This design was run with a modified .lib file in place of the original IHP SG13G2 PDK's. Gate delays, capacitances and power were changed (see the excerpt below), so these are not the results of the original IHP SG13G2. The PDK's .lef, .gds and wire RC files are unchanged.

**config.mk**
```make
export PLATFORM = ihp-sg13g2
export DESIGN_NAME = trade_order_gen
export DESIGN_NICKNAME = d
export VERILOG_FILES = /design/src/rtl/trade_order_gen.sv
export SDC_FILE = /design/constraint.sdc
export NUM_CORES = 1
export LEC_CHECK = 0
export BUFFER_PORTS_ARGS = -buffer_cell sg13g2_buf_4
export CORE_ASPECT_RATIO = 0.6
export CORE_MARGIN = 24
export CORE_UTILIZATION = 48
export CTS_BUF_LIST = sg13g2_buf_16
export DETAILED_ROUTE_END_ITERATION = 6
export LIB_FILES = /design/modified/sg13g2_stdcell_typ_1p20V_25C.lib
export PLACE_DENSITY = 0.77
export SLEW_MARGIN = 20
export SYNTH_ARGS = -nofsm -noshare
export SYNTH_HDL_FRONTEND = slang
export SYNTH_SLANG_ARGS = --single-unit
export TNS_END_PERCENT = 5
```
**constraint.sdc**
```tcl
create_clock -name clk -period 0.9 [get_ports clk]
set_input_delay 0.045 -clock clk [delete_from_list [all_inputs] [get_ports clk]]
set_output_delay 0.045 -clock clk [all_outputs]
set_load 0.02 [all_outputs]
```
**src/rtl/trade_order_gen.sv**
```systemverilog
// Trade logic unit: turns registered buy/sell decisions into single orders on
// a valid/ready egress. It enforces a symmetric net-position limit and a
// post-order cooldown, and counts decisions dropped while busy.
// rst_n asserts asynchronously. Its release is expected to arrive already
// synchronised to clk from the reset tree.
module trade_order_gen #(
  parameter int data_width      = 16,
  parameter int QTY_WIDTH       = 8,
  parameter int ORDER_QTY       = 10,
  parameter int POS_WIDTH       = 16,
  parameter int MAX_POSITION    = 100,
  parameter int COOLDOWN_CYCLES = 4,
  parameter int CNT_WIDTH       = 16
) (
  input  logic                  clk,
  input  logic                  rst_n,
  input  logic                  data_valid_z,
  input  logic                  buy_signal,
  input  logic                  sell_signal,
  input  logic [data_width-1:0] sig_price,
  output logic                  order_valid,
  input  logic                  order_ready,
  output logic                  order_side,
  output logic [QTY_WIDTH-1:0]  order_qty,
  output logic [data_width-1:0] order_price,
  output logic [POS_WIDTH-1:0]  position,
  output logic                  limit_reject,
  output logic [CNT_WIDTH-1:0]  drop_count,
  output logic                  busy
);

  typedef enum logic [1:0] {IDLE, ISSUE, COOLDOWN} state_t;

  localparam int CD_W = (COOLDOWN_CYCLES > 0) ? $clog2(COOLDOWN_CYCLES + 1) : 1;
  localparam logic [CD_W-1:0]             CD_LOAD = CD_W'(COOLDOWN_CYCLES);
  localparam logic signed [POS_WIDTH:0]   QTY_EXT = (POS_WIDTH+1)'(ORDER_QTY);
  localparam logic signed [POS_WIDTH:0]   MAX_EXT = (POS_WIDTH+1)'(MAX_POSITION);
  localparam logic signed [POS_WIDTH-1:0] QTY_POS = POS_WIDTH'(ORDER_QTY);
  localparam logic [QTY_WIDTH-1:0]        QTY_OUT = QTY_WIDTH'(ORDER_QTY);

  state_t                       state, state_nxt;
  logic                         buy_req, sell_req, buy_ok, sell_ok;
  logic                         accept, handshake;
  logic signed [POS_WIDTH-1:0]  pos_q;
  logic signed [POS_WIDTH:0]    pos_ext, pos_up, pos_dn;
  logic                         side_q;
  logic [data_width-1:0]        price_q;
  logic [CD_W-1:0]              cd_cnt;
  logic                         reject_q;
  logic [CNT_WIDTH-1:0]         drop_q;

  // Contradictory or unqualified decisions are ignored entirely.
  assign buy_req  = data_valid_z & buy_signal & ~sell_signal;
  assign sell_req = data_valid_z & sell_signal & ~buy_signal;

  // Limit check on the registered position, one bit wider so it cannot wrap.
  assign pos_ext = {pos_q[POS_WIDTH-1], pos_q};
  assign pos_up  = pos_ext + QTY_EXT;
  assign pos_dn  = pos_ext - QTY_EXT;
  assign buy_ok  = (pos_up <= MAX_EXT);
  assign sell_ok = (pos_dn >= -MAX_EXT);

  assign order_valid  = (state == ISSUE);
  assign handshake    = order_valid & order_ready;
  assign order_qty    = order_valid ? QTY_OUT : '0;
  assign order_side   = side_q;
  assign order_price  = price_q;
  assign position     = pos_q;
  assign limit_reject = reject_q;
  assign drop_count   = drop_q;
  assign busy         = (state != IDLE);

  // State register.
  always_ff @(posedge clk or negedge rst_n) begin
    if (!rst_n) state <= IDLE;
    else        state <= state_nxt;
  end

  // Next-state logic; accept marks a decision that becomes an order.
  always_comb begin
    state_nxt = state;
    accept    = 1'b0;
    case (state)
      IDLE: begin
        if ((buy_req && buy_ok) || (sell_req && sell_ok)) begin
          accept    = 1'b1;
          state_nxt = ISSUE;
        end
      end
      ISSUE: begin
        if (handshake) state_nxt = (COOLDOWN_CYCLES > 0) ? COOLDOWN : IDLE;
      end
      COOLDOWN: begin
        // Leaving on the 1 -> 0 step gives exactly COOLDOWN_CYCLES cycles here.
        if (cd_cnt <= CD_W'(1)) state_nxt = IDLE;
      end
      default: state_nxt = IDLE;
    endcase
  end

  // Order payload, position, cooldown counter, reject pulse and drop counter.
  always_ff @(posedge clk or negedge rst_n) begin
    if (!rst_n) begin
      side_q   <= 1'b0;
      price_q  <= '0;
      pos_q    <= '0;
      cd_cnt   <= '0;
      reject_q <= 1'b0;
      drop_q   <= '0;
    end else begin
      reject_q <= (state == IDLE) && ((buy_req && !buy_ok) || (sell_req && !sell_ok));
      if (accept) begin
        side_q  <= buy_req;
        price_q <= sig_price;
      end
      if (handshake) pos_q <= side_q ? (pos_q + QTY_POS) : (pos_q - QTY_POS);
      if (handshake)
        cd_cnt <= CD_LOAD;
      else if ((state == COOLDOWN) && (cd_cnt != '0))
        cd_cnt <= cd_cnt - 1'b1;
      if ((state != IDLE) && (buy_req || sell_req) && !(&drop_q))
        drop_q <= drop_q + 1'b1;
    end
  end

endmodule

```
**ihp-sg13g2_excerpts/config.mk**
```make
# From ihp-sg13g2/config.mk (excerpt)
# The design's config.mk overrides what is set with ?=.
export DONT_USE_CELLS += \
sg13g2_lgcp_1 \
sg13g2_sighold \
sg13g2_slgcp_1 \
sg13g2_dfrbp_2
export IO_PLACER_V ?= Metal2
export IO_PLACER_H ?= Metal3
export CORE_MARGIN ?= 17.5
export PLACE_DENSITY ?= 0.65
export MIN_ROUTING_LAYER    ?= Metal2
export MAX_ROUTING_LAYER    ?= Metal5
```
**ihp-sg13g2_excerpts/tech.lef**
```lef
# From ihp-sg13g2/lef/sg13g2_tech.lef (excerpt)
LAYER Metal2
  TYPE ROUTING ;
  DIRECTION VERTICAL ;
  PITCH 0.48 ;
  WIDTH 0.20 ;
END Metal2
LAYER Metal3
  TYPE ROUTING ;
  DIRECTION HORIZONTAL ;
  PITCH 0.42 ;
  WIDTH 0.20 ;
END Metal3
LAYER Metal4
  TYPE ROUTING ;
  DIRECTION VERTICAL ;
  PITCH 0.48 ;
  WIDTH 0.20 ;
END Metal4
LAYER Metal5
  TYPE ROUTING ;
  DIRECTION HORIZONTAL ;
  PITCH 0.42 ;
  WIDTH 0.20 ;
END Metal5
# From ihp-sg13g2/lef/sg13g2_stdcell.lef (excerpt)
SITE CoreSite
  CLASS CORE ;
  SIZE 0.48 BY 3.78 ;
END CoreSite
```
**ihp-sg13g2_excerpts/setRC.tcl**
```tcl
# From ihp-sg13g2/setRC.tcl (excerpt)
# kohm/um and pF/um, for estimates until the routed wires are extracted.
set_layer_rc -layer Metal2 -resistance 2.53519E-03 -capacitance 1.69121E-04
set_layer_rc -layer Metal3 -resistance 1.54329E-03 -capacitance 1.82832E-04
set_layer_rc -layer Metal4 -resistance 6.31424E-04 -capacitance 1.66454E-04
set_layer_rc -layer Metal5 -resistance 6.84051E-04 -capacitance 8.57431E-05
set_wire_rc -signal -resistance 2.07259E-03 -capacitance 1.73072E-04
set_wire_rc -clock -resistance 2.48603E-03 -capacitance 1.44812E-04
```
**ihp-sg13g2_excerpts/modified/cells.lib**
```liberty
/* Modified .lib (not the original IHP SG13G2 values) */
/* Excerpt of the modified library that the flow read. It holds, for a selection of cell families,
   the type with the most total area after synthesis (run 1). It also covers part of the worst setup
   path after layout (run 1). Delay tables are given for some arcs of that path, cut to the rows and
   columns near its slews and loads. Where several tables fit an arc's edges, the slowest sets its
   delay; tables that set no delay on this path are left out. The other tables are samples, cut to
   their first index points. Other cells, attributes and tables are omitted. */
/* /design/modified/sg13g2_stdcell_typ_1p20V_25C.lib (modified) */
library (sg13g2_stdcell_typ_1p20V_25C) {
  delay_model : table_lookup;
  capacitive_load_unit (1,pf);
  leakage_power_unit : "1pW";
  time_unit : "1ns";
  voltage_unit : "1V";
  input_threshold_pct_fall : 50;
  input_threshold_pct_rise : 50;
  nom_voltage : 1.2;
  output_threshold_pct_fall : 50;
  output_threshold_pct_rise : 50;
  slew_lower_threshold_pct_fall : 20;
  slew_lower_threshold_pct_rise : 20;
  slew_upper_threshold_pct_fall : 80;
  slew_upper_threshold_pct_rise : 80;
  power_lut_template (POWER_7x7ds1) {
    variable_1 : input_transition_time;
    variable_2 : total_output_net_capacitance;
  }
  lu_table_template (TIMING_DELAY_7x7ds1) {
    variable_1 : input_net_transition;
    variable_2 : total_output_net_capacitance;
  }
  power_lut_template (passive_POWER_7x1ds1) {
    variable_1 : input_transition_time;
  }
  cell (sg13g2_a21oi_1) {
    area : 9.072;
    cell_leakage_power : 209.493;
    pin (Y) {
      direction : "output";
      function : "!((A1*A2)+B1)";
      max_capacitance : 0.3;
    }
    pin (A1) {
      direction : "input";
      capacitance : 0.00241114;
      rise_capacitance : 0.00238874;
      fall_capacitance : 0.00243354;
    }
    pin (A2) {
      direction : "input";
      capacitance : 0.00243959;
      rise_capacitance : 0.00247666;
      fall_capacitance : 0.00240253;
    }
    pin (B1) {
      direction : "input";
      capacitance : 0.00230263;
      rise_capacitance : 0.00235904;
      fall_capacitance : 0.00224623;
    }
  }
  cell (sg13g2_a21oi_2) {
    area : 14.5152;
    pin (Y) {
      direction : "output";
      function : "!((A1*A2)+B1)";
      max_capacitance : 0.6;
      timing () {
        related_pin : "A2";
        timing_sense : negative_unate;
        timing_type : combinational;
        cell_fall (TIMING_DELAY_7x7ds1) {
          index_1 ("0.0186, 0.0966");
          index_2 ("0.001, 0.0468, 0.078");
          values ( \
            "0.0281003, 0.0951682, 0.139425", \
            "0.0474033, 0.120965, 0.165573" \
          );
        }
      }
    }
    pin (A1) {
      direction : "input";
      capacitance : 0.00465043;
      rise_capacitance : 0.00460649;
      fall_capacitance : 0.00469437;
    }
    pin (A2) {
      direction : "input";
      capacitance : 0.00486422;
      rise_capacitance : 0.00493709;
      fall_capacitance : 0.00479136;
    }
    pin (B1) {
      direction : "input";
      capacitance : 0.00451209;
      rise_capacitance : 0.00462532;
      fall_capacitance : 0.00439885;
    }
  }
  cell (sg13g2_and2_1) {
    area : 9.072;
    cell_leakage_power : 173.389;
    pin (X) {
      direction : "output";
      function : "(A*B)";
      max_capacitance : 0.3;
      timing () {
        related_pin : "A";
        timing_sense : positive_unate;
        timing_type : combinational;
        cell_rise (TIMING_DELAY_7x7ds1) {
          index_1 ("0.0186, 0.0966, 0.174");
          index_2 ("0.001, 0.0234, 0.039");
          values ( \
            "0.0636456, 0.129679, 0.171634", \
            "0.0945477, 0.161515, 0.203397", \
            "0.114827, 0.182587, 0.224686" \
          );
        }
      }
    }
    pin (A) {
      direction : "input";
      capacitance : 0.00231373;
      rise_capacitance : 0.00231538;
      fall_capacitance : 0.00231207;
    }
    pin (B) {
      direction : "input";
      capacitance : 0.00230787;
      rise_capacitance : 0.00235644;
      fall_capacitance : 0.00225929;
    }
  }
  cell (sg13g2_buf_1) {
    area : 7.2576;
    cell_leakage_power : 140.103;
    pin (X) {
      direction : "output";
      function : "A";
      max_capacitance : 0.3;
    }
    pin (A) {
      direction : "input";
      capacitance : 0.00181071;
      rise_capacitance : 0.00183418;
      fall_capacitance : 0.00178724;
    }
  }
  cell (sg13g2_buf_4) {
    area : 14.5152;
    pin (X) {
      direction : "output";
      function : "A";
      max_capacitance : 1.2;
      timing () {
        related_pin : "A";
        timing_sense : positive_unate;
        timing_type : combinational;
        cell_fall (TIMING_DELAY_7x7ds1) {
          index_1 ("0.0186, 0.0966, 0.174");
          index_2 ("0.001, 0.0936");
          values ( \
            "0.034969, 0.0709218", \
            "0.0559133, 0.0924308", \
            "0.069734, 0.10742" \
          );
        }
      }
    }
    pin (A) {
      direction : "input";
      capacitance : 0.00296172;
      rise_capacitance : 0.00308736;
      fall_capacitance : 0.00283609;
    }
  }
  cell (sg13g2_dfrbpq_1) {
    area : 48.9888;
    cell_leakage_power : 867.877;
    pin (Q) {
      direction : "output";
      function : "IQ";
      max_capacitance : 0.3;
    }
    pin (CLK) {
      direction : "input";
      capacitance : 0.00229883;
      rise_capacitance : 0.00246456;
      fall_capacitance : 0.00210549;
      internal_power () {
        rise_power (passive_POWER_7x1ds1) {
          index_1 ("0.0186, 0.0966");
          values ( \
            "0.0128143, 0.0123662" \
          );
        }
      }
    }
    pin (D) {
      direction : "input";
      capacitance : 0.00117828;
      rise_capacitance : 0.00116991;
      fall_capacitance : 0.00118667;
    }
    pin (RESET_B) {
      direction : "input";
      capacitance : 0.00422193;
      rise_capacitance : 0.00423017;
      fall_capacitance : 0.00421506;
    }
    ff (IQ,IQN) {
      clear : "RESET_B'";
      clocked_on : "CLK";
      next_state : "D";
    }
  }
  cell (sg13g2_dfrbpq_2) {
    area : 50.8032;
    pin (Q) {
      direction : "output";
      function : "IQ";
      max_capacitance : 0.6;
      timing () {
        related_pin : "CLK";
        timing_sense : non_unate;
        timing_type : rising_edge;
        cell_fall (TIMING_DELAY_7x7ds1) {
          index_1 ("0.0186, 0.0966, 0.174");
          index_2 ("0.001, 0.0468");
          values ( \
            "0.148448, 0.20396", \
            "0.181892, 0.23734", \
            "0.204422, 0.259866" \
          );
        }
      }
    }
    pin (CLK) {
      direction : "input";
      capacitance : 0.00230662;
      rise_capacitance : 0.00247263;
      fall_capacitance : 0.00211294;
    }
    pin (D) {
      direction : "input";
      capacitance : 0.00118132;
      rise_capacitance : 0.00117306;
      fall_capacitance : 0.00118959;
    }
    pin (RESET_B) {
      direction : "input";
      capacitance : 0.0042585;
      rise_capacitance : 0.0042671;
      fall_capacitance : 0.00425133;
    }
    ff (IQ,IQN) {
      clear : "RESET_B'";
      clocked_on : "CLK";
      next_state : "D";
    }
  }
  cell (sg13g2_inv_1) {
    area : 5.4432;
    cell_leakage_power : 89.4645;
    pin (Y) {
      direction : "output";
      function : "!(A)";
      max_capacitance : 0.3;
      timing () {
        related_pin : "A";
        timing_sense : negative_unate;
        timing_type : combinational;
        cell_rise (TIMING_DELAY_7x7ds1) {
          index_1 ("0.0186, 0.0966");
          index_2 ("0.001, 0.0234");
          values ( \
            "0.0162461, 0.0670686", \
            "0.0314684, 0.100629" \
          );
        }
      }
    }
    pin (A) {
      direction : "input";
      capacitance : 0.00209324;
      rise_capacitance : 0.00213102;
      fall_capacitance : 0.00205547;
    }
  }
  cell (sg13g2_mux2_1) {
    area : 18.144;
    cell_leakage_power : 312.851;
    pin (X) {
      direction : "output";
      function : "(!S*A0)+(S*A1)";
      max_capacitance : 0.3;
      internal_power () {
        related_pin : "S";
        rise_power (POWER_7x7ds1) {
          index_1 ("0.0186, 0.0966");
          index_2 ("0.001, 0.0234");
          values ( \
            "0.00980291, 0.010214", \
            "0.00970426, 0.0100945" \
          );
        }
      }
    }
    pin (A0) {
      direction : "input";
      capacitance : 0.00214102;
      rise_capacitance : 0.00217372;
      fall_capacitance : 0.00210832;
    }
    pin (A1) {
      direction : "input";
      capacitance : 0.00222115;
      rise_capacitance : 0.00225371;
      fall_capacitance : 0.00218859;
    }
    pin (S) {
      direction : "input";
      capacitance : 0.00388874;
      rise_capacitance : 0.00392437;
      fall_capacitance : 0.0038531;
    }
  }
  cell (sg13g2_mux2_2) {
    area : 19.9584;
    pin (X) {
      direction : "output";
      function : "(!S*A0)+(S*A1)";
      max_capacitance : 0.6;
      timing () {
        related_pin : "S";
        timing_sense : positive_unate;
        timing_type : combinational;
        when : "(!A0 * A1)";
        cell_fall (TIMING_DELAY_7x7ds1) {
          index_1 ("0.0186, 0.0966");
          index_2 ("0.001, 0.0468");
          values ( \
            "0.11901, 0.19145", \
            "0.147918, 0.220352" \
          );
        }
      }
    }
    pin (A0) {
      direction : "input";
      capacitance : 0.0021345;
      rise_capacitance : 0.00216489;
      fall_capacitance : 0.0021041;
    }
    pin (A1) {
      direction : "input";
      capacitance : 0.00221396;
      rise_capacitance : 0.00224446;
      fall_capacitance : 0.00218346;
    }
    pin (S) {
      direction : "input";
      capacitance : 0.00388248;
      rise_capacitance : 0.00391822;
      fall_capacitance : 0.00384673;
    }
  }
  cell (sg13g2_nand2_1) {
    area : 7.2576;
    cell_leakage_power : 91.8075;
    pin (Y) {
      direction : "output";
      function : "!(A*B)";
      max_capacitance : 0.3;
    }
    pin (A) {
      direction : "input";
      capacitance : 0.00251076;
      rise_capacitance : 0.00254705;
      fall_capacitance : 0.00247447;
    }
    pin (B) {
      direction : "input";
      capacitance : 0.00259096;
      rise_capacitance : 0.00269355;
      fall_capacitance : 0.00248837;
    }
  }
  cell (sg13g2_nand2_2) {
    area : 10.8864;
    pin (Y) {
      direction : "output";
      function : "!(A*B)";
      max_capacitance : 0.6;
      timing () {
        related_pin : "A";
        timing_sense : negative_unate;
        timing_type : combinational;
        cell_rise (TIMING_DELAY_7x7ds1) {
          index_1 ("0.0186, 0.0966");
          index_2 ("0.001, 0.0468, 0.078");
          values ( \
            "0.0190137, 0.0806246, 0.120961", \
            "0.0362439, 0.120297, 0.162034" \
          );
        }
      }
    }
    pin (A) {
      direction : "input";
      capacitance : 0.00486471;
      rise_capacitance : 0.00494527;
      fall_capacitance : 0.00478416;
    }
    pin (B) {
      direction : "input";
      capacitance : 0.00497042;
      rise_capacitance : 0.00517851;
      fall_capacitance : 0.00476234;
    }
  }
  cell (sg13g2_nor2_1) {
    area : 7.2576;
    cell_leakage_power : 149.262;
    pin (Y) {
      direction : "output";
      function : "!(A+B)";
      max_capacitance : 0.3;
    }
    pin (A) {
      direction : "input";
      capacitance : 0.00304068;
      rise_capacitance : 0.00301218;
      fall_capacitance : 0.00306918;
    }
    pin (B) {
      direction : "input";
      capacitance : 0.00291906;
      rise_capacitance : 0.00299277;
      fall_capacitance : 0.00284534;
    }
  }
  cell (sg13g2_nor3_2) {
    area : 16.3296;
    pin (Y) {
      direction : "output";
      function : "!(A+B+C)";
      max_capacitance : 0.6;
      timing () {
        related_pin : "C";
        timing_sense : negative_unate;
        timing_type : combinational;
        cell_rise (TIMING_DELAY_7x7ds1) {
          index_1 ("0.0186, 0.0966");
          index_2 ("0.001, 0.0468");
          values ( \
            "0.0268528, 0.147045", \
            "0.0403259, 0.164047" \
          );
        }
      }
    }
    pin (A) {
      direction : "input";
      capacitance : 0.00575969;
      rise_capacitance : 0.00569391;
      fall_capacitance : 0.00582547;
    }
    pin (B) {
      direction : "input";
      capacitance : 0.0057518;
      rise_capacitance : 0.00575015;
      fall_capacitance : 0.00575344;
    }
    pin (C) {
      direction : "input";
      capacitance : 0.00557185;
      rise_capacitance : 0.00574315;
      fall_capacitance : 0.00540054;
    }
  }
  cell (sg13g2_o21ai_1) {
    area : 9.072;
    cell_leakage_power : 220.354;
    pin (Y) {
      direction : "output";
      function : "!((A1+A2)*B1)";
      max_capacitance : 0.3;
      timing () {
        related_pin : "A1";
        timing_sense : negative_unate;
        timing_type : combinational;
        cell_rise (TIMING_DELAY_7x7ds1) {
          index_1 ("0.0186, 0.0966");
          index_2 ("0.001, 0.0234");
          values ( \
            "0.0347576, 0.116286", \
            "0.0495811, 0.133137" \
          );
        }
      }
    }
    pin (A1) {
      direction : "input";
      capacitance : 0.00279839;
      rise_capacitance : 0.00287527;
      fall_capacitance : 0.0027215;
    }
    pin (A2) {
      direction : "input";
      capacitance : 0.0027727;
      rise_capacitance : 0.00292786;
      fall_capacitance : 0.00261754;
    }
    pin (B1) {
      direction : "input";
      capacitance : 0.00266399;
      rise_capacitance : 0.00273868;
      fall_capacitance : 0.0025893;
    }
  }
  cell (sg13g2_or2_1) {
    area : 9.072;
    cell_leakage_power : 125.236;
    pin (X) {
      direction : "output";
      function : "(A+B)";
      max_capacitance : 0.3;
    }
    pin (A) {
      direction : "input";
      capacitance : 0.00162938;
      rise_capacitance : 0.00162314;
      fall_capacitance : 0.00163561;
    }
    pin (B) {
      direction : "input";
      capacitance : 0.0015161;
      rise_capacitance : 0.00155031;
      fall_capacitance : 0.00148188;
    }
  }
  cell (sg13g2_or4_1) {
    area : 14.5152;
    pin (X) {
      direction : "output";
      function : "(A+B+C+D)";
      max_capacitance : 0.3;
      timing () {
        related_pin : "A";
        timing_sense : positive_unate;
        timing_type : combinational;
        cell_fall (TIMING_DELAY_7x7ds1) {
          index_1 ("0.0186, 0.0966");
          index_2 ("0.001, 0.0234");
          values ( \
            "0.178872, 0.26236", \
            "0.20401, 0.287478" \
          );
        }
      }
    }
    pin (A) {
      direction : "input";
      capacitance : 0.00170798;
      rise_capacitance : 0.00171667;
      fall_capacitance : 0.00169929;
    }
    pin (B) {
      direction : "input";
      capacitance : 0.00164812;
      rise_capacitance : 0.00167129;
      fall_capacitance : 0.00162496;
    }
    pin (C) {
      direction : "input";
      capacitance : 0.0016265;
      rise_capacitance : 0.00166014;
      fall_capacitance : 0.00159286;
    }
    pin (D) {
      direction : "input";
      capacitance : 0.00157231;
      rise_capacitance : 0.00164114;
      fall_capacitance : 0.00150349;
    }
  }
  cell (sg13g2_tielo) {
    area : 7.2576;
    cell_leakage_power : 67.1037;
    pin (L_LO) {
      direction : "output";
      function : "0";
    }
  }
  cell (sg13g2_xnor2_1) {
    area : 14.5152;
    cell_leakage_power : 202.558;
    pin (Y) {
      direction : "output";
      function : "!(A^B)";
      max_capacitance : 0.3;
      timing () {
        related_pin : "A";
        timing_sense : non_unate;
        timing_type : combinational;
        cell_rise (TIMING_DELAY_7x7ds1) {
          index_1 ("0.0186, 0.0966, 0.174");
          index_2 ("0.001, 0.0234, 0.039");
          values ( \
            "0.0348135, 0.119306, 0.176862", \
            "0.0524402, 0.139893, 0.197683", \
            "0.0633902, 0.157675, 0.215964" \
          );
        }
      }
      internal_power () {
        related_pin : "B";
        rise_power (POWER_7x7ds1) {
          index_1 ("0.0186, 0.0966, 0.174");
          index_2 ("0.001, 0.0234, 0.039");
          values ( \
            "0.0108183, 0.0107734, 0.0105279", \
            "0.0103598, 0.0105742, 0.0105221", \
            "0.0103673, 0.0105931, 0.0105183" \
          );
        }
      }
    }
    pin (A) {
      direction : "input";
      capacitance : 0.00500339;
      rise_capacitance : 0.00503293;
      fall_capacitance : 0.00497385;
    }
    pin (B) {
      direction : "input";
      capacitance : 0.0045286;
      rise_capacitance : 0.00454755;
      fall_capacitance : 0.00450964;
    }
  }
}
```
Results with the modified .lib:
# After elaboration in Yosys (flattened, before gate mapping)
# Index checks and enable logic that the tools add are counted.
# classes
addsub	6
n_lt_le_gt_ge	3
n_eq_ne	5
muxes	10
bitwise	7
reduce_logical	20
# ops
op	count
$add A16 B5 Y17 const B	1
$ge A17 B8 Y1 const B	1
$le A17 B8 Y1 const B	1
$sub A16 B5 Y17 const B	1
$add A16 B1 Y16 const B	1
$add A16 B5 Y16 const B	1
$mux W16	1
$reduce_and A16 Y1	1
$sub A16 B5 Y16 const B	1
$logic_and A1 B1 Y1	8
$mux W2	3
$mux W3	2
$pmux W2 S3	1
$and A1 B1 Y1	5
$mux W4	1
$ne A2 B2 Y1 const B	2
$reduce_bool A2 Y1	2
$le A3 B1 Y1 const B	1
$logic_not A1 Y1	3
$logic_or A1 B1 Y1	3
$reduce_and A3 Y1	1
$reduce_bool A3 Y1	1
$sub A3 B1 Y3 const B	1
$eq A2 B1 Y1 const B	1
other kinds (5)	7
# word_totals
reg_bits	55
input_bits	22
output_inout_bits	60
wordCells	58

# Longest topological paths before layout
# Gate-level depths: netlist (run 1).
# depth
ltp_word	6
depth_mapped	8
ltp_nobuf	6

# Least setup slack after synthesis (run 1)
# No wires, ideal clock.
# synth_timing
path_type	reg2reg
startpoint	register pos_q[6] (netlist: position[6])
endpoint	register price_q[10] (netlist: order_price[10])
setup_ps	108
arrival_ps	856
required_time_ps	792
slack_ps	-63
stages_incl_launch_ff	8
path_buffers	1
synth_period_minus_slack_ps	963
path_cell_list	dfrbpq_1 > nand4_1 > and3_1 > a21oi_2 > nand2_2 > a21oi_2 > buf_8 > mux2_1
# synth_via
elab_chain_len	6
elab_cells_between_ends	9
classes_between	2 x add/sub; 2 x order compare; 2 x mux; 3 x reduce/logical
# synth_lines
item	line	rtl
start, declared	44	logic signed [POS_WIDTH-1:0] pos_q;
start signal, assigned	116	if (handshake) pos_q <= side_q ? (pos_q + QTY_POS) : (pos_q - QTY_POS);
$add A16 B5 Y17 / $sub A16 B5 Y17 (equally long branches)	58, 59	
$le A17 B8 Y1 / $ge A17 B8 Y1 (equally long branches)	60, 61	
$logic_and A1 B1 Y1	85	if ((buy_req && buy_ok) || (sell_req && sell_ok)) begin
$logic_or A1 B1 Y1 (*)	85	
$mux W1 (*)	85	
$mux W1 (*)	83	case (state)
end signal, assigned	114	price_q <= sig_price;
end, declared	47	logic [data_width-1:0] price_q;
# Every way passes the cells marked *; elsewhere a longest branch is shown, timed or not.
# A chain may end at the register's enable or synchronous reset.

# Worst setup path after layout (run 1)
# layout_timing
startpoint	register pos_q[10] (netlist: position[10])
endpoint	register price_q[3] (netlist: order_price[3])
# The elaborated chain is that of the path after synthesis.

# Cells and area after synthesis (run 1), for the excerpt's cell types
# synth_cells_by_type
lib_cell	count	area_um2
dfrbpq_1	54	2645.4
mux2_1	12	217.7
xnor2_1	15	217.7
o21ai_1	20	181.4
nand2_1	23	166.9
nor2_1	22	159.7
mux2_2	7	139.7
a21oi_1	13	117.9
buf_1	14	101.6
and2_1	5	45.4
inv_1	6	32.7
a21oi_2	2	29.0
or2_1	3	27.2
nor3_2	1	16.3
buf_4	1	14.5
or4_1	1	14.5
nand2_2	1	10.9
tielo	1	7.3
other types (17)	77	930.7
total	278	5076.7

# Cell delays on the worst setup path of the routed design (run 1)
# Loads are pin plus wire capacitance. Wire resistance can move a delay away from a plain table lookup.
# layout_path_start
path_type	reg2reg
launch_clk_at_ns	0.0799
# layout_path_arcs
lib_cell	arc	edges	wire_delay_in_ns	in_slew_ns	load_pF	arc_delay_ns
dfrbpq_2	CLK -> Q	rise -> fall	0.0000	0.0119	0.0105	0.1570
or4_1	A -> X	fall -> fall	0.0001	0.0264	0.0105	0.2169
nor3_2	C -> Y	fall -> rise	0.0001	0.0620	0.0154	0.0726
a21oi_2	A2 -> Y	rise -> fall	0.0003	0.0760	0.0099	0.0562
nand2_2	A -> Y	fall -> rise	0.0001	0.0358	0.0113	0.0378
a21oi_2	A2 -> Y	rise -> fall	0.0001	0.0446	0.0136	0.0535
buf_4	A -> X	fall -> fall	0.0002	0.0438	0.0384	0.0559
mux2_2	S -> X	fall -> fall	0.0009	0.0243	0.0038	0.1255
# layout_capture
arrival_ns	0.8570
required_time_ns	0.8729
slack_ns	0.0159

Results with the modified .lib:
==> flow_metrics.env, run 1 <==
export IMPL_status="finished clean"
export IMPL_cts_sinks=54
export IMPL_holdBufCountCts=0
export IMPL_rows=20
export IMPL_drive_gt1_frac=0.267
export IMPL_place_inst=395
export IMPL_cts_root_buf="buf_16"
export IMPL_drt_iter0_markers=97
export IMPL_yosysTopAreaCell="dfrbpq_1"
export IMPL_synthDistinctLibCells=35
export IMPL_synth_area_top_cells="dfrbpq_1 (52%), xnor2_1 (4.3%), mux2_1 (4.3%)"
export IMPL_grt_metal2_usage=0.144
export IMPL_synth_compound_area_share=0.0718
export IMPL_ff_latch_area_sq_um=2660
export IMPL_drv_fanout=0
export IMPL_num_vias=2360
export IMPL_min_path_cells=3
export IMPL_gp_congestion=0.567
export IMPL_crit_type="reg -> reg"
export IMPL_muxShareOfSynthArea=0.0704
export IMPL_fill_cells=464
export IMPL_rsz0062_at_grt="true"
export IMPL_clkSlewWorstSetupHoldPaths_ns=0.01
export IMPL_worst_ep_required_time_ns=0.87
export IMPL_insertedDiodeCount=0
export IMPL_die_h_um=128
export IMPL_hpwlAfterDp_um=8790
export IMPL_dieArea_sq_um=23100
export IMPL_finish_utilization=0.692
export IMPL_taps=0
export IMPL_power_leakage_nw=313
export IMPL_fmaxAchievable_ghz=1.13
export IMPL_synth_top_area_share=0.521
export IMPL_yosysSeqAreaShare=0.521
export IMPL_cts_tree="done"
export IMPL_numCtsBuffers=9
export IMPL_p_per_area_nw_per_um2=1820
export IMPL_grt_use_total=0.0640
export IMPL_synth_comb_area_leader="simple AND/OR/NAND/NOR gates"
export IMPL_ant_nets=0
export IMPL_r2r_worst_path_cells=7
export IMPL_post_drt_wl_per_cell_um=25.8
export IMPL_worst_slew_pin_transition_ns=0.128
export IMPL_metal4_usage=0
export IMPL_syn_area_sq_um=5080
export IMPL_portBuffers=74
export IMPL_cp_arrival_ns=0.86
export IMPL_final_area_sq_um=6930
export IMPL_synth_flop_cell="dfrbpq_1"
export IMPL_antenna_found_initial=0
export IMPL_wl_um=10800
export IMPL_place_ws_ns=-0.00762
export IMPL_grt_pass1_vias=2514
export IMPL_clk_path_buf_depth=2
export IMPL_finalHoldViolCount=0
export IMPL_post_dp_cell_area_sq_um=6400
export IMPL_syn2layout_area_growth_pct=36.6
export IMPL_grt_ovfl_total=0
export IMPL_start_kind="register"
export IMPL_ioPinCount=82
export IMPL_grt_use_metal3=0.115
export IMPL_remaining_drc_errors=0
export IMPL_start_util=0.507
export IMPL_peakVddDrop_v=0.0179
export IMPL_multi_input_area_sq_um=2180
export IMPL_final_setup_viol_count=0
export IMPL_drt_first_pass_iters=4
export IMPL_htree_levels=3
export IMPL_fin_crit_sh=0.982
export IMPL_avgSynthCellArea_sq_um=18.3
export IMPL_min_period_ns=0.884
export IMPL_grt_max_degree=9
export IMPL_syn_inst=278
export IMPL_relSlewSlack=0.949
export IMPL_top_usage_layer="Metal2"
export IMPL_maxCapViolCount=0
export IMPL_fp_dieW_um=181
export IMPL_hold_path_class="in -> reg"
export IMPL_power_mw=12.6
export IMPL_synthSimpleGateAreaFrac=0.201
export IMPL_setup_tns_final_ns=0
export IMPL_whs_ns=0.0934
export IMPL_synth_warnings=1
export IMPL_fin_ws_ns=0.0159
export IMPL_end_kind="register"
export IMPL_synth_xor_area_share=0.0829
export IMPL_fin_nets=436
export IMPL_viasPerCell=5.63
export IMPL_design_core_area_sq_um=10000
export IMPL_insertion_delay_ns=0.08
export IMPL_final_instance_count_excl_fill=419
export IMPL_grt_pass1_wl_um=16600
export IMPL_crit_fanout=7
export IMPL_finalMaxSlewViolations=0
export IMPL_fin_skew_ns=0.00233
export IMPL_synth_seq_cells=54
==> sequential cells by signal, indices dropped and copies added (netlist names) <==
name	cells
limit_reject	1
cd_cnt	3
order_price	16
order_side	1
state	2
position	15
drop_count	16
==> layer usage <==
| layer | part of all wire | wire length, um |
|---|---|---|
| Metal3 | 0.49 | 5340 |
| Metal2 | 0.49 | 5330 |
| Metal5 | 0 | 0 |
| Metal4 | 0.014 | 146 |
==> power by group <==
part | switching (mW) | total, mW | internal [mW]
Clock | 0.593 | 2.79 | 2.20
Combinational | 1.82 | 4.34 | 2.51
Sequential | 0.346 | 5.50 | 5.16
Total | 2.76 | 12.6 | 9.87
==> synthesized netlist by cell type, types with 2 or more instances <==
| master | count |
|---|---|
| nand2_1 | 23 |
| and2_1 | 5 |
| nor4_1 | 4 |
| mux2_1 | 12 |
| nand3_1 | 11 |
| nand2b_1 | 4 |
| buf_2 | 2 |
| or2_1 | 3 |
| xnor2_1 | 15 |
| nor2b_1 | 9 |
| buf_8 | 2 |
| nor2_1 | 22 |
| and3_1 | 3 |
| a21oi_2 | 2 |
| inv_1 | 6 |
| a21o_1 | 2 |
| nor3_1 | 6 |
| a21oi_1 | 13 |
| mux2_2 | 7 |
| dfrbpq_1 | 54 |
| nand4_1 | 8 |
| buf_1 | 14 |
| and4_1 | 2 |
| or3_1 | 2 |
| nand3b_1 | 5 |
| o21ai_1 | 20 |
| xor2_1 | 14 |
==> layout by cell type, fill, tap and decap left out, drive strengths merged <==
cell / count
inv: 13
buf: 148
or2: 3
dfrbpq: 54
or3: 2
nand3b: 5
a22oi: 1
or4: 1
nand2b: 4
o21ai: 20
nand2: 24
nor4: 5
nor2: 22
xor2: 14
nand3: 11
nand4: 8
tielo: 7
and3: 3
a21o: 2
and4: 2
and2: 5
nor3: 7
nor2b: 9
xnor2: 15
mux2: 19
a21oi: 15
==> critical path: stages, from the launching register on <==
cell and delay, ns:
dfrbpq_2 0.16, or4_1 0.22, nor3_2 0.07, a21oi_2 0.06, nand2_2 0.04, a21oi_2 0.05, buf_4 0.06, mux2_2 0.13
==> path summary, 6_finish.rpt <==
| path | from | to | slack [ns] |
|---|---|---|---|
| setup / recovery | position[10]$_DFFE_PN0P_ | order_price[3]$_DFFE_PN0P_ | 0.02 |
| hold / removal | data_valid_z | limit_reject$_DFF_PN0_ | 0.09 |
| setup reg to reg | position[10]$_DFFE_PN0P_ | order_price[3]$_DFFE_PN0P_ | 0.02 |
| hold reg to reg | position[4]$_DFFE_PN0P_ | position[4]$_DFFE_PN0P_ | 0.23 |
| max in group asynchronous | rst_n | order_side$_DFFE_PN0P_ | 0.53 |
| min in group asynchronous | rst_n | cd_cnt[0]$_DFFE_PN0P_ | 0.11 |
==> what timing repair did <==
| action | in CTS | in global routing |
|---|---|---|
| setup buffers | 3 | 6 |
| setup endpoints to repair | 15 | 25 |
| pin swaps | 3 | 11 |
| resized for setup | 2 | 7 |
==> logic make-up (layout without fill, tap and decap cells) <==
kind of cell,count (synthesis),in the layout
simple gates,111,111
flops,54,54
compound gates,38,38
xor+xnor,29,29
buf+inv,26,161
mux,19,19
other cells,1,7
==> area by class of cell <==
cell class	instances	share of cell area
clock inverter	7	0.00549
clock buffer	9	0.0589
timing repair buffer	139	0.226
sequential	54	0.384
multi-input combinational	197	0.314
tie	7	0.00733
inverter	6	0.00471
Power figures use the tool's default switching activity.
==> run 2: changes to the inputs <==
--- a/config.mk
+++ b/config.mk
@@ -6,7 +6,7 @@
 export NUM_CORES = 1
 export LEC_CHECK = 0
 export BUFFER_PORTS_ARGS = -buffer_cell sg13g2_buf_4
-export CORE_ASPECT_RATIO = 0.6
+export CORE_ASPECT_RATIO = 0.75
 export CORE_MARGIN = 24
 export CORE_UTILIZATION = 48
 export CTS_BUF_LIST = sg13g2_buf_16
Results with the modified .lib:
==> flow_metrics.env, run 2 (same netlist as run 1, synthesis figures left out) <==
export IMPL_status="finished clean"
export IMPL_rows=22
export IMPL_cts_sinks=54
export IMPL_finalMaxSlewViolations=0
export IMPL_relSlewSlack=0.934
export IMPL_drive_gt1_frac=0.276
export IMPL_drt_iter0_markers=199
export IMPL_wl_metal3_um=5120
export IMPL_final_cell_mix="buf_4 (76), buf_1 (49), dfrbpq_1 (46)"
export IMPL_grt_ovfl_total=0
export IMPL_ant_nets=0
export IMPL_min_period_ns=0.892
export IMPL_worst_slew_pin_transition_ns=0.164
export IMPL_worst_ep_required_time_ns=0.87
export IMPL_grt_pass1_wl_um=16600
export IMPL_drt_first_pass_iters=4
export IMPL_grt_pass1_vias=2529
export IMPL_fin_nets=428
export IMPL_fmaxAchievable_ghz=1.12
export IMPL_insertedDiodeCount=0
export IMPL_rsz0062_at_grt="true"
export IMPL_cp_arrival_ns=0.87
export IMPL_final_setup_viol_count=0
export IMPL_end_kind="register"
export IMPL_die_h_um=137
export IMPL_taps=0
export IMPL_viasPerCell=5.75
export IMPL_maxCapViolCount=0
export IMPL_p_per_area_nw_per_um2=1830
export IMPL_topRoutingLayerUsed="Metal4"
export IMPL_num_vias=2350
export IMPL_start_util=0.515
export IMPL_cts_root_buf="buf_16"
export IMPL_post_drt_wl_per_cell_um=26.2
export IMPL_cts_tree="done"
export IMPL_portBuffers=74
export IMPL_start_kind="register"
export IMPL_peakVddDrop_v=0.0184
export IMPL_hp_start="data_valid_z"
export IMPL_fp_dieW_um=167
export IMPL_drv_fanout=0
export IMPL_ioPinCount=82
export IMPL_holdBufCountCts=0
export IMPL_layout_commonest_cell="buf_4"
export IMPL_fin_crit_sh=0.991
export IMPL_finalHoldViolCount=0
export IMPL_fin_skew_ns=0.00151
export IMPL_clk_path_buf_depth=2
export IMPL_htree_levels=3
export IMPL_worstReg2RegStart="position[6]$_DFFE_PN0P_"
export IMPL_syn2layout_area_growth_pct=35.2
export IMPL_crit_type="reg -> reg"
export IMPL_antenna_found_initial=0
export IMPL_power_leakage_nw=308
export IMPL_wl_um=10700
export IMPL_post_dp_cell_area_sq_um=6400
export IMPL_wl_metal2_um=5460
export IMPL_clkSlewWorstSetupHoldPaths_ns=0.01
export IMPL_remaining_drc_errors=0
export IMPL_metal4_length_um=122
export IMPL_grt_max_degree=9
export IMPL_dieArea_sq_um=22900
export IMPL_startpoint="position[6]$_DFFE_PN0P_"
export IMPL_hpwlAfterDp_um=8760
export IMPL_insertion_delay_ns=0.08
export IMPL_gp_congestion=0.547
export IMPL_grt_use_total=0.0630
export IMPL_design_core_area_sq_um=9860
export IMPL_power_mw=12.5
export IMPL_final_area_sq_um=6860
export IMPL_hold_path_class="in -> reg"
export IMPL_numCtsBuffers=9
export IMPL_crit_fanout=7
[run 2: metal layers]
metal   up-vias  GRT usage
Metal5        -          0
Metal1     1243          -
Metal2     1072      0.146
Metal3       35      0.109
Metal4        0          0
[run 2: layout make-up]
class,instances,area [sq um]
multi-input cells,197,2170
tie cells,7,50.8
fillers,456,3000
flip-flops and latches,54,2660
repair buffers,131,1510
clock inverters,5,27.2
inverters,6,32.7
clock buffers,9,408
[run 2: path summary, 6_finish.rpt]
kind,endpoint,slack [ns],cells past startpoint
min in group asynchronous,position[1]$_DFFE_PN0P_,0.11,1
setup reg to reg,order_price[0]$_DFFE_PN0P_,0.008,8
setup / recovery,order_price[0]$_DFFE_PN0P_,0.008,8
max in group asynchronous,order_price[12]$_DFFE_PN0P_,0.51,4
hold / removal,limit_reject$_DFF_PN0_,0.10,3
hold reg to reg,drop_count[13]$_DFFE_PN0P_,0.23,1
[run 2: through the flow]
step | std cells | setup WS [ns] | TNS [ns] | util | hold slack (ns)
global route | 409 | -0.0379 | -0.535 | 0.696 | 0.0984
detailed placement | 394 | 0.00149 | 0 | 0.649 | 0.187
global placement | 394 | 0.0295 | 0 | 0.649 | 0.176
floorplan | 284 | -0.0118 | -0.135 | - | 0.120
finish | 409 | 0.00824 | 0 | 0.696 | 0.102
CTS | 408 | 0.00271 | 0 | 0.694 | 0.0944
[run 2: power breakdown]
part / total, mW / internal, mW / switching (mW)
Clock: 2.77 / 2.19 / 0.579
Sequential: 5.49 / 5.15 / 0.334
Combinational: 4.28 / 2.47 / 1.81
Total: 12.5 / 9.81 / 2.73
[run 2: worst max-delay path, stage by stage, from the launching register on]
cell and delay [ns]:
dfrbpq_2 0.16, buf_2 0.06, nand2_1 0.06, and3_1 0.09, a21oi_2 0.06, nand2_2 0.06, a21oi_2 0.08, buf_4 0.07
mux2_2 0.16
[run 2: timing repair]
| action | CTS | global route |
|---|---|---|
| endpoints found under the setup margin | 9 | 27 |
| pin swaps | 1 | 9 |
| setup buffers | 0 | 1 |
| resized for setup | 2 | 6 |
==> run 3: changes to the inputs <==
--- a/config.mk
+++ b/config.mk
@@ -6,13 +6,15 @@
 export NUM_CORES = 1
 export LEC_CHECK = 0
 export BUFFER_PORTS_ARGS = -buffer_cell sg13g2_buf_4
+export CELL_PAD_IN_SITES_DETAIL_PLACEMENT = 1
+export CELL_PAD_IN_SITES_GLOBAL_PLACEMENT = 2
 export CORE_ASPECT_RATIO = 0.75
 export CORE_MARGIN = 24
-export CORE_UTILIZATION = 48
+export CORE_UTILIZATION = 32
 export CTS_BUF_LIST = sg13g2_buf_16
 export DETAILED_ROUTE_END_ITERATION = 6
 export LIB_FILES = /design/modified/sg13g2_stdcell_typ_1p20V_25C.lib
-export PLACE_DENSITY = 0.77
+export PLACE_DENSITY_LB_ADDON = 0.1
 export SLEW_MARGIN = 20
 export SYNTH_ARGS = -nofsm -noshare
 export SYNTH_HDL_FRONTEND = slang
Results with the modified .lib:
==> flow_metrics.env, run 3 (same netlist as run 1, synthesis figures left out) <==
export IMPL_status="finished clean"
export IMPL_p_per_area_nw_per_um2=1780
export IMPL_fin_ws_ns=0.00293
export IMPL_finalMaxSlewViolations=0
export IMPL_remaining_drc_errors=0
export IMPL_min_period_ns=0.897
export IMPL_power_leakage_nw=636
export IMPL_hpwlAfterDp_um=9950
export IMPL_start_kind="register"
export IMPL_hold_path_class="in -> reg"
export IMPL_start_util=0.330
export IMPL_ant_nets=0
export IMPL_worst_ep_required_time_ns=0.87
export IMPL_syn2layout_area_growth_pct=43.4
export IMPL_fin_skew_ns=0.00229
export IMPL_rsz0062_at_grt="true"
export IMPL_insertion_delay_ns=0.08
export IMPL_finalHoldViolCount=0
export IMPL_crit_type="reg -> reg"
export IMPL_htree_levels=3
export IMPL_die_h_um=157
export IMPL_insertedDiodeCount=0
export IMPL_finish_utilization=0.473
export IMPL_wl_metal3_um=6070
export IMPL_wl_metal2_um=6080
export IMPL_rows=28
export IMPL_grt_max_degree=9
export IMPL_rrSetupSlack_ns=0.003
export IMPL_final_setup_viol_count=0
export IMPL_clkSlewWorstSetupHoldPaths_ns=0.01
export IMPL_dieArea_sq_um=30400
export IMPL_post_drt_wl_per_cell_um=27.4
export IMPL_cts_root_buf="buf_16"
export IMPL_crit_fanout=5
export IMPL_fin_nets=467
export IMPL_fmaxAchievable_ghz=1.11
export IMPL_place_ws_ns=-0.0404
export IMPL_wl_um=12300
export IMPL_antenna_found_initial=0
export IMPL_cts_sinks=54
export IMPL_viasPerCell=5.37
export IMPL_clk_path_buf_depth=2
export IMPL_maxCapViolCount=0
export IMPL_design_core_area_sq_um=15400
export IMPL_cp_arrival_ns=0.87
export IMPL_portBuffers=74
export IMPL_cts_tree="done"
export IMPL_layout_commonest_cell="buf_1"
export IMPL_drive_gt1_frac=0.286
export IMPL_taps=0
export IMPL_fp_dieW_um=193
export IMPL_drt_first_pass_iters=4
export IMPL_num_vias=2404
export IMPL_drv_fanout=0
export IMPL_grt_use_total=0.0554
export IMPL_grt_pass1_vias=2768
export IMPL_worst_slew_pin_transition_ns=0.115
export IMPL_metal4_length_um=101
export IMPL_fin_crit_sh=0.997
export IMPL_end_kind="register"
export IMPL_grt_pass1_wl_um=18800
export IMPL_gp_congestion=0.518
export IMPL_grt_ovfl_total=0
export IMPL_numCtsBuffers=9
export IMPL_relSlewSlack=0.954
export IMPL_ioPinCount=82
export IMPL_drt_iter0_markers=72
export IMPL_power_mw=13.0
export IMPL_peakVddDrop_v=0.0146
export IMPL_final_cell_mix="buf_1 (80), buf_4 (74), dfrbpq_1 (46)"
==> run 3: cell types whose count changed in the layout (fill, tap and decap cells not counted), sizes merged <==
cell / before / now
buf: 140 / 179
==> run 3: cell type report <==
cell class,instances,area [sq um]
fill,1019,8110
sequential,54,2660
multi-input combinational,197,2210
timing repair buffer,170,1890
clock buffer,9,408
tie,7,50.8
inverter,6,32.7
clock inverter,5,27.2
==> run 3: critical path, cell delays in order (launching register included) <==
cell,delay (ns)
dfrbpq_2,0.15
or4_1,0.21
nor3_2,0.08
a21oi_2,0.05
nand2_2,0.04
a21oi_2,0.05
buf_2,0.05
buf_8,0.04
mux2_2,0.12
==> run 3: what timing repair did <==
| action | 4_1_cts | 5_1_grt |
|---|---|---|
| resized for setup | 8 | 19 |
| pin swaps | 8 | 12 |
| endpoints found under the setup margin | 15 | 34 |
| gates cloned | 0 | 0 |
| hold buffers | 0 | 0 |
| setup buffers | 15 | 8 |
==> run 3: per-stage QoR <==
step	instance area, sq um	setup TNS (ns)	hold WS, ns	std cells
after global routing	7280	-0.715	0.0947	448
after floorplan	5130	-0.135	0.120	284
after global placement	6540	-0.0757	0.167	414
after detailed placement	6540	-0.438	0.173	414
final	7280	0	0.0885	448
after CTS	7160	-0.104	0.0867	441
==> run 3: metal layers <==
metal | track usage | vias up | part of all wire
Metal5 | 0 | - | 0
Metal4 | 0 | 0 | 0.0082
Metal3 | 0.0971 | 15 | 0.50
Metal2 | 0.128 | 1075 | 0.50
Metal1 | - | 1314 | -
==> run 3: where the power goes <==
group | internal (mW) | switching, mW | total [mW]
clock network | 2.19 | 0.604 | 2.79
registers | 5.15 | 0.309 | 5.46
logic | 2.77 | 1.95 | 4.72
total | 10.1 | 2.86 | 13.0
==> run 3: worst paths after layout <==
check | end | start | cells after the start
worst max-delay path | order_price[2]$_DFFE_PN0P_ | position[10]$_DFFE_PN0P_ | 8
worst min-delay path | limit_reject$_DFF_PN0_ | data_valid_z | 3
worst max register to register | order_price[2]$_DFFE_PN0P_ | position[10]$_DFFE_PN0P_ | 8
worst min register to register | drop_count[2]$_DFFE_PN0P_ | drop_count[2]$_DFFE_PN0P_ | 1
max in group asynchronous | position[14]$_DFFE_PN0P_ | rst_n | 4
min in group asynchronous | drop_count[0]$_DFFE_PN0P_ | rst_n | 1
